--- src/rtl/decode_stage_if.sv ---
// decode_stage_if: Fetch, Writeback and Execute-side signals of the decode stage
interface decode_stage_if #(
    parameter int CNTRL_REG_SIZE = 8
);
    logic [0:31]               insn_in;
    logic [31:0]               pc_in;
    logic                      insn_valid;
    logic                      insn_ready;
    logic                      flush;
    logic                      stall;
    logic                      wb_we;
    logic [4:0]                wb_addr;
    logic [31:0]               wb_data;
    logic [31:0]               pc;
    logic [31:0]               rs;
    logic [31:0]               rt;
    logic [0:31]               insn;
    logic [0:CNTRL_REG_SIZE-1] control;
    logic                      dec_valid;

    modport master (
        output insn_in, pc_in, insn_valid, flush, stall, wb_we, wb_addr, wb_data,
        input  insn_ready, pc, rs, rt, insn, control, dec_valid
    );

    modport slave (
        input  insn_in, pc_in, insn_valid, flush, stall, wb_we, wb_addr, wb_data,
        output insn_ready, pc, rs, rt, insn, control, dec_valid
    );
endinterface

--- src/rtl/decode_stage.sv ---
// decode_stage: register file, control decode, load-use bubbles and flush/stall handling
module decode_stage #(
    parameter int         CNTRL_REG_SIZE = 8,
    parameter logic [5:0] LOAD_OPCODE    = 6'b100011
) (
    input logic           clock,
    input logic           reset,
    decode_stage_if.slave bus
);
    localparam int ALUINB = 0;
    localparam int ALUOP  = 1;
    localparam int BR     = 2;
    localparam int JP     = 3;
    localparam int JR     = 4;
    localparam int MEMRD  = 5;
    localparam int MEMWR  = 6;
    localparam int RWE    = 7;

    localparam logic [0:0] RUN    = 1'b0;
    localparam logic [0:0] BUBBLE = 1'b1;

    logic [31:0]               gpr [32];
    logic [0:0]                state;
    logic [5:0]                op;
    logic [5:0]                fn;
    logic [4:0]                rs_a;
    logic [4:0]                rt_a;
    logic [4:0]                ld_rt;
    logic [31:0]               rs_rd;
    logic [31:0]               rt_rd;
    logic [0:CNTRL_REG_SIZE-1] dec_ctrl;
    logic                      hazard;
    logic                      accept;

    assign op    = bus.insn_in[0:5];
    assign fn    = bus.insn_in[26:31];
    assign rs_a  = bus.insn_in[6:10];
    assign rt_a  = bus.insn_in[11:15];
    assign ld_rt = bus.insn[11:15];

    // $0 is hardwired zero; a same-cycle writeback is forwarded to the read
    assign rs_rd = (rs_a == 5'd0) ? '0 : (bus.wb_we && bus.wb_addr == rs_a) ? bus.wb_data : gpr[rs_a];
    assign rt_rd = (rt_a == 5'd0) ? '0 : (bus.wb_we && bus.wb_addr == rt_a) ? bus.wb_data : gpr[rt_a];

    // a load sitting on the outputs blocks any incoming insn that sources its destination
    assign hazard = (state == RUN) && bus.dec_valid && bus.control[MEMRD] && bus.insn_valid &&
                    (ld_rt != 5'd0) && (ld_rt == rs_a || ld_rt == rt_a);
    assign bus.insn_ready = !bus.stall && !hazard && !bus.flush;
    assign accept         = bus.insn_valid && bus.insn_ready;

    // opcode/func to control bits; unknown opcodes decode to all-zero (NOP)
    always_comb begin
        dec_ctrl = '0;
        case (op)
            6'b000000: begin
                dec_ctrl[JP]  = (fn == 6'b001000) || (fn == 6'b001001);
                dec_ctrl[JR]  = (fn == 6'b001000) || (fn == 6'b001001);
                dec_ctrl[RWE] = (fn != 6'b001000);
            end
            6'b001001, 6'b001010, 6'b001011, 6'b001101, 6'b001110: begin
                dec_ctrl[ALUINB] = 1'b1;
                dec_ctrl[RWE]    = 1'b1;
            end
            LOAD_OPCODE: begin
                dec_ctrl[ALUINB] = 1'b1;
                dec_ctrl[MEMRD]  = 1'b1;
                dec_ctrl[RWE]    = 1'b1;
            end
            6'b101011: begin
                dec_ctrl[ALUINB] = 1'b1;
                dec_ctrl[MEMWR]  = 1'b1;
            end
            6'b000100, 6'b000101, 6'b000001, 6'b000111, 6'b000110: begin
                dec_ctrl[ALUOP] = 1'b1;
                dec_ctrl[BR]    = 1'b1;
            end
            6'b000010: dec_ctrl[JP] = 1'b1;
            6'b000011: begin
                dec_ctrl[JP]  = 1'b1;
                dec_ctrl[RWE] = 1'b1;
            end
            default: dec_ctrl = '0;
        endcase
    end

    // register file write port; reset wins over a pending writeback
    always_ff @(posedge clock) begin
        if (reset) begin
            for (int i = 0; i < 32; i++) gpr[i] <= '0;
        end else if (bus.wb_we && bus.wb_addr != 5'd0) begin
            gpr[bus.wb_addr] <= bus.wb_data;
        end
    end

    // RUN/BUBBLE tracking: a hazard spends exactly one non-stalled cycle in BUBBLE
    always_ff @(posedge clock) begin
        if (reset || bus.flush) state <= RUN;
        else if (!bus.stall) state <= hazard ? BUBBLE : RUN;
    end

    // output bundle: held on stall, bubble whenever nothing is accepted
    always_ff @(posedge clock) begin
        if (reset) begin
            bus.pc        <= '0;
            bus.rs        <= '0;
            bus.rt        <= '0;
            bus.insn      <= '0;
            bus.control   <= '0;
            bus.dec_valid <= 1'b0;
        end else if (bus.flush || !bus.stall) begin
            bus.pc        <= bus.pc_in;
            bus.rs        <= rs_rd;
            bus.rt        <= rt_rd;
            bus.insn      <= accept ? bus.insn_in : '0;
            bus.control   <= accept ? dec_ctrl : '0;
            bus.dec_valid <= accept;
        end
    end
endmodule

--- src/flat_wrapper.sv ---
// flat-port wrapper written by rule: the top's interface ports become plain ports
module decode_stage_flat 
#(
    parameter int         CNTRL_REG_SIZE = 8,
    parameter logic [5:0] LOAD_OPCODE    = 6'b100011
)
  (clock, reset, bus_insn_in, bus_pc_in, bus_insn_valid, bus_flush, bus_stall, bus_wb_we, bus_wb_addr, bus_wb_data, bus_insn_ready, bus_pc, bus_rs, bus_rt, bus_insn, bus_control, bus_dec_valid);
  decode_stage_if #(.CNTRL_REG_SIZE(CNTRL_REG_SIZE)) bus_i ();
  input logic clock;
  input logic reset;
  input wire logic [$bits(bus_i.insn_in)-1:0] bus_insn_in;
  input wire logic [$bits(bus_i.pc_in)-1:0] bus_pc_in;
  input wire logic [$bits(bus_i.insn_valid)-1:0] bus_insn_valid;
  input wire logic [$bits(bus_i.flush)-1:0] bus_flush;
  input wire logic [$bits(bus_i.stall)-1:0] bus_stall;
  input wire logic [$bits(bus_i.wb_we)-1:0] bus_wb_we;
  input wire logic [$bits(bus_i.wb_addr)-1:0] bus_wb_addr;
  input wire logic [$bits(bus_i.wb_data)-1:0] bus_wb_data;
  output wire logic [$bits(bus_i.insn_ready)-1:0] bus_insn_ready;
  output wire logic [$bits(bus_i.pc)-1:0] bus_pc;
  output wire logic [$bits(bus_i.rs)-1:0] bus_rs;
  output wire logic [$bits(bus_i.rt)-1:0] bus_rt;
  output wire logic [$bits(bus_i.insn)-1:0] bus_insn;
  output wire logic [$bits(bus_i.control)-1:0] bus_control;
  output wire logic [$bits(bus_i.dec_valid)-1:0] bus_dec_valid;
  assign bus_i.insn_in = bus_insn_in;
  assign bus_i.pc_in = bus_pc_in;
  assign bus_i.insn_valid = bus_insn_valid;
  assign bus_i.flush = bus_flush;
  assign bus_i.stall = bus_stall;
  assign bus_i.wb_we = bus_wb_we;
  assign bus_i.wb_addr = bus_wb_addr;
  assign bus_i.wb_data = bus_wb_data;
  assign bus_insn_ready = bus_i.insn_ready;
  assign bus_pc = bus_i.pc;
  assign bus_rs = bus_i.rs;
  assign bus_rt = bus_i.rt;
  assign bus_insn = bus_i.insn;
  assign bus_control = bus_i.control;
  assign bus_dec_valid = bus_i.dec_valid;
  decode_stage #(.CNTRL_REG_SIZE(CNTRL_REG_SIZE), .LOAD_OPCODE(LOAD_OPCODE)) u_core (.clock(clock), .reset(reset), .bus(bus_i));
endmodule
--- config.mk ---
export PLATFORM = ihp-sg13g2
export DESIGN_NAME = decode_stage_flat
export DESIGN_NICKNAME = d
export VERILOG_FILES = /design/src/rtl/decode_stage_if.sv /design/src/rtl/decode_stage.sv /design/src/flat_wrapper.sv
export SDC_FILE = /design/constraint.sdc
export NUM_CORES = 2
export LEC_CHECK = 0
export BUFFER_PORTS_ARGS = -buffer_cell sg13g2_buf_2
export CAP_MARGIN = 20
export CORE_AREA = 25 25 434 518
export CTS_CLUSTER_DIAMETER = 40
export DETAILED_ROUTE_END_ITERATION = 6
export DIE_AREA = 0 0 459 543
export PLACE_DENSITY_LB_ADDON = 0.25
export SETUP_SLACK_MARGIN = 0.3
export SYNTH_ARGS = -nofsm -noshare
export SYNTH_HDL_FRONTEND = slang
export SYNTH_SLANG_ARGS = --single-unit
--- constraint.sdc ---
create_clock -name clock -period 1.8 [get_ports clock]
set_clock_uncertainty 0.2 [all_clocks]
set_input_delay 0.09 -clock clock [delete_from_list [all_inputs] [get_ports clock]]
set_output_delay 0.09 -clock clock [all_outputs]
set_load 0.1 [all_outputs]
Yosys cells after proc, flatten, opt, wreduce, memory -nomap -nowiden
Memory sizes are Yosys's and may differ from the RTL's.
Cells that the tools add are included.
Operators by class
  muxes and demuxes: 22
  bitwise gates (word level): 1
  equality and inequality tests: 21
  reduce and logical (&&, ||, !) cells: 28
Operators with widths (count)
  $mux W32: 6
  $eq A6 B4 Y1 const B: 7
  $reduce_or A32 Y1: 1
  $eq A6 B3 Y1 const B: 4
  $eq A5 B5 Y1: 4
  $reduce_or A7 Y1: 2
  $eq A6 B2 Y1 const B: 2
  $eq A6 B6 Y1 const B: 2
  $logic_and A1 B1 Y1: 11
  $mux W1: 11
  $logic_not A5 Y1: 2
  $reduce_bool A5 Y1: 2
  $mux W8: 1
  $eq A6 B1 Y1 const B: 1
  $logic_not A6 Y1: 1
  $ne A6 B4 Y1 const B: 1
  $mux W5: 1
  $reduce_or A5 Y1: 1
  $logic_or A1 B1 Y1: 4
  $pmux W1 S2: 2
  $logic_not A1 Y1: 3
  $mux W2: 1
  $reduce_or A2 Y1: 1
  $not A1 Y1: 1
Storage, ports and cells
  bits in writable memories: 1024
  register bits after elaboration: 138
  memories: 1
  output and inout bits: 138
  input port bits: 107
Memory list
  u_core.gpr: words 32, width 32, read ports 2, clocked after Yosys merged registers in 0, write ports 32, line decode_stage.sv:22  | logic [31:0] gpr [32];

Logic depth before layout (Yosys ltp)
  depth after elaboration: 11
  gate-level depth with buffers: 10

Worst setup path after synthesis
OpenSTA, ideal clock, no wires.
  kind: reg-to-output
  from: register u_core.bus.insn[15] (netlist name)
  to: output bus_insn_ready
  buffers on the path: 2
  cell stages (with the launch flop): 8
  setup slack: -0.456 ns
  arrival: 1.966 ns
  cell sequence: dfrbpq_1 buf_4 xor2_1 nor3_1 a22oi_1 buf_4 nor2_1 nor3_1
On the way
  cells in the longest elaborated chain, start to end: 6
  elaborated cells on any way between the ends: 9
Ends and longest elaborated chain
  $eq A5 B5 Y1 / $reduce_bool A5 Y1 (equally long branches): line decode_stage.sv:47  | (ld_rt != 5'd0) && (ld_rt == rs_a || ld_rt == rt_a);
  $logic_or A1 B1 Y1 / $logic_and A1 B1 Y1 (equally long branches): line decode_stage.sv:47, decode_stage.sv:46
  $logic_and A1 B1 Y1 *: line decode_stage.sv:47
  $logic_not A1 Y1 *: line decode_stage.sv:48  | assign bus.insn_ready = !bus.stall && !hazard && !bus.flush;
  $logic_and A1 B1 Y1 * (2 in a row): line decode_stage.sv:48
  end: declaration: line flat_wrapper.sv:19  | output wire logic [$bits(bus_i.insn_ready)-1:0] bus_insn_ready;
Mark *: on every way between the ends. The rest lies on a longest branch, timed or not.

Worst setup path after layout
  from: register u_core.bus.insn[13] (netlist name)
  to: output bus_insn_ready
On the way
  cells in the longest elaborated chain, start to end: 6
  elaborated cells on any way between the ends: 9
Ends and longest elaborated chain (line)
  $eq A5 B5 Y1 / $reduce_bool A5 Y1 (equally long branches): decode_stage.sv:47
  $logic_or A1 B1 Y1 / $logic_and A1 B1 Y1 (equally long branches): decode_stage.sv:47, decode_stage.sv:46
  $logic_and A1 B1 Y1 *: decode_stage.sv:47
  $logic_not A1 Y1 *: decode_stage.sv:48
  $logic_and A1 B1 Y1 * (2 in a row): decode_stage.sv:48
Marked as above.

==> results.toml <==
[flow_run]
drv_cap = 0

[layout]
fill_cells = 7555
multiInputGateArea_mm2 = 0.05655
syn_to_final_growth_pct = 25.22
register_area_mm2 = 0.05533
finalCoreUtilization_pct = 77.05
stdcell_area_mm2 = 0.1547
nets = 9623
diodes = 0
layout-drive-gt1-share_pct = 12.68

[drt]
drt-wirelength-per-cell_um = 38.06
vias = 65753
dr.pass1.iters = 5
drtIter0Drc = 7668
routed_wl_um = 368400
drc_errors = 0
ant_nets = 0
viasPerCell = 6.794

[sta]
tightest_slew_ns = 0.4608
worst_slack_ns = -0.04613
period_share_pct = 102.6
finalSetupViolCount = 4
rsz0062_at_grt = "true"
hold_viol = 0
max_freq_mhz = 541.7
slew_headroom_pct = 81.62
final.setup.tns_ns = -0.1016
fin_hold_ws_ns = 0.05617
drv_fanout = 1
min_period_ns = 1.846
drv_slew = 0

[global_route]
grt_pass1_vias = 60579
overflow = 0
grt_max_degree = 17
antenna_found_initial = 4
grt_util_all_layers_pct = 18.21
grt_pass1_wl_um = 513700

[worst_setup_path]
crit_arrival_ns = 1.56
path_delay_family = "simple AND/OR/NAND/NOR gates"
startpoint = "u_core.bus.insn[13]"
cp.depth = 7
reg2regPathDepth = 9
cp.buffers_inverters = 2
setup.worst_path.end_class = "output port"
slowest_stage = "dfrbpq_2"
worst_setup_path_start_kind = "flop"
rrSetupSlack_ns = -0.03
required_ns = 1.51
worst_r2r_endpoint = "u_core.bus.insn[16]"
path_cells = "xor2_1 -> nor3_1 -> a22oi_1 -> buf_2 -> nor2_2 -> nor3_2 -> buf_16"
timing.rr.start = "u_core.bus.insn[13]"
critPathKind = "reg -> out"
crit_end = "bus_insn_ready"
max_stage_delay_ns = 0.23
crit_fanout = 5

[clock_network]
cts_max_level = 5
cts.clk_slew.worst_paths_ns = 0.02
cts_sinks = 1129
cts_made_buffers = 253
root_buffer = "buf_16"
clock_path_buffers = 4
clock_latency_ns = 0.44
cts_tree = "done"

[synthesis]
syn_inst = 7113
synth-seq-cells = 1129
ys_types = 41
yosysWarnings = 1
yosysSeqAreaShare_pct = 44.78
syn-cell-area_mm2 = 0.1235
synth_area_per_cell_um2 = 17.36

[power]
leakagePower_nw = 4214
ir_drop_uv = 20640
power_density_mw_per_mm2 = 493.7

[placement]
place_ws_ns = -0.1116
io_buffers = 244
place_congestion = 0.5874
dp_hpwl_um = 256000
placed_cell_area_mm2 = 0.1353

[die]
row_count = 130
die_y_um = 543
die_area_mm2 = 0.2492
die_width_um = 459
start_util_pct = 61.53
ioPinCount = 245
nWellTaps = 0
core_mm2 = 0.2007

[min_path]
hp-class = "in -> reg"

[run_status]
status = "complete, but fails checks"
violations = "fanout limit, setup timing"
==> cells in the mapped netlist (all sizes together) <==
cell	instances	area, µm²
a21o	64	812.9
a21oi	70	635.0
a221oi	85	1234
a22oi	113	1226
and2	36	326.6
and3	3	38.10
and4	2	30.84
buf	799	11540
dfrbpq	1129	55310
inv	36	210.5
mux2	179	3248
mux4	322	12270
nand2	1351	9914
nand2b	1207	10960
nand3	210	1905
nand3b	3	38.10
nand4	53	577.0
nor2	121	896.3
nor2b	18	166.9
nor3	52	479.0
nor4	16	206.8
o21ai	1198	10870
or2	7	63.50
or3	1	12.70
or4	17	246.8
tiehi	1	7.258
xnor2	10	145.2
xor2	10	145.2
==> what timing repair did <==
item                                     CTS  global route
pin swaps                                  1            24
endpoints found under the setup margin     7           827
setup buffers                              2            47
hold buffers                             231             6
cloned                                     0             0
hold endpoints to repair                1037            14
gates resized for setup                    3            81
==> metrics by stage <==
| step | instances | total power, mW |
|---|---|---|
| 2_1_floorplan | 8241 | 38.60 |
| 3_3_place_gp | 8976 | 39.96 |
| 3_5_place_dp | 8978 | 40.02 |
| 4_1_cts | 9628 | 75.57 |
| 5_1_grt | 9678 | 77.40 |
| 6_report | 9678 | 76.35 |
==> metal layers <==
| layer | routed length, µm | up-vias | GRT usage [%] | share of wire [%] |
|---|---|---|---|---|
| Metal3 | 152200 | 5349 | 27.21 | 41 |
| Metal5 | 2267 | - | 0.1580 | 0.62 |
| Metal2 | 162200 | 30670 | 43.26 | 44 |
| Metal1 | - | 29503 | - | - |
| Metal4 | 51680 | 231 | 4.026 | 14 |
==> state kept, by name (all words and copies together) (netlist names) <==
signal,count
u_core.bus.rt,32
u_core.bus.rs,32
u_core.bus.dec_valid,1
u_core.bus.insn,32
u_core.gpr,992
u_core.bus.pc,32
u_core.bus.control,7
u_core.state,1
==> where the power goes <==
group	switching, mW	total [mW]	internal, mW
sequential	0.263	34.7	34.4
clock	10.5	35.9	25.3
combinational	3.28	5.81	2.53
==> cells by family after synthesis <==
family	count (synthesis)	synth area share, %
other	1	0.005877
XOR/XNOR	20	0.2351
buffers and inverters	835	9.511
AND/OR/NAND/NOR	3097	20.94
multiplexers	501	12.56
flip-flops	1129	44.78
AO/OA/AOI/OAI	1530	11.96
==> cell usage in the layout (no fill, tap or decap), types with 113 or more instances in the layout <==
| cell type | count |
|---|---|
| a22oi_1 | 113 |
| buf_1 | 824 |
| buf_16 | 299 |
| buf_2 | 515 |
| buf_8 | 186 |
| dfrbpq_1 | 1119 |
| dlygate4sd3_1 | 222 |
| mux2_1 | 179 |
| mux4_1 | 322 |
| nand2_1 | 1320 |
| nand2b_1 | 1205 |
| nand3_1 | 210 |
| o21ai_1 | 1198 |
| tiehi | 1129 |
==> layout make-up <==
cell class | count | area share (%)
Clock buffer | 324 | 9.123
Clock inverter | 93 | 0.4763
Inverter | 36 | 0.1361
Multi-Input combinational cell | 5148 | 36.57
Sequential cell | 1129 | 35.77
Tie cell | 1129 | 5.298
Timing Repair Buffer | 1819 | 12.63
==> worst min path at each step <==
stage	start	end	cells past startpoint
2_1_floorplan	bus_pc_in[0]	u_core.bus.pc[0]	2
3_3_place_gp	bus_pc_in[7]	u_core.bus.pc[7]	3
3_5_place_dp	bus_pc_in[19]	u_core.bus.pc[19]	3
4_1_cts	reset	u_core.gpr[13][22]	7
5_1_grt	bus_wb_addr[1]	u_core.gpr[26][4]	6
6_report	reset	u_core.gpr[13][22]	8
==> worst min-delay path, stage by stage <==
cell	delay (ns)
buf_2	0.09
nor2b_1	0.07
nand3_1	0.06
buf_4	0.10
nor2_1	0.06
buf_8	0.10
nand2_1	0.04
o21ai_1	0.04
No activity file was read; power rests on OpenSTA's default activity.
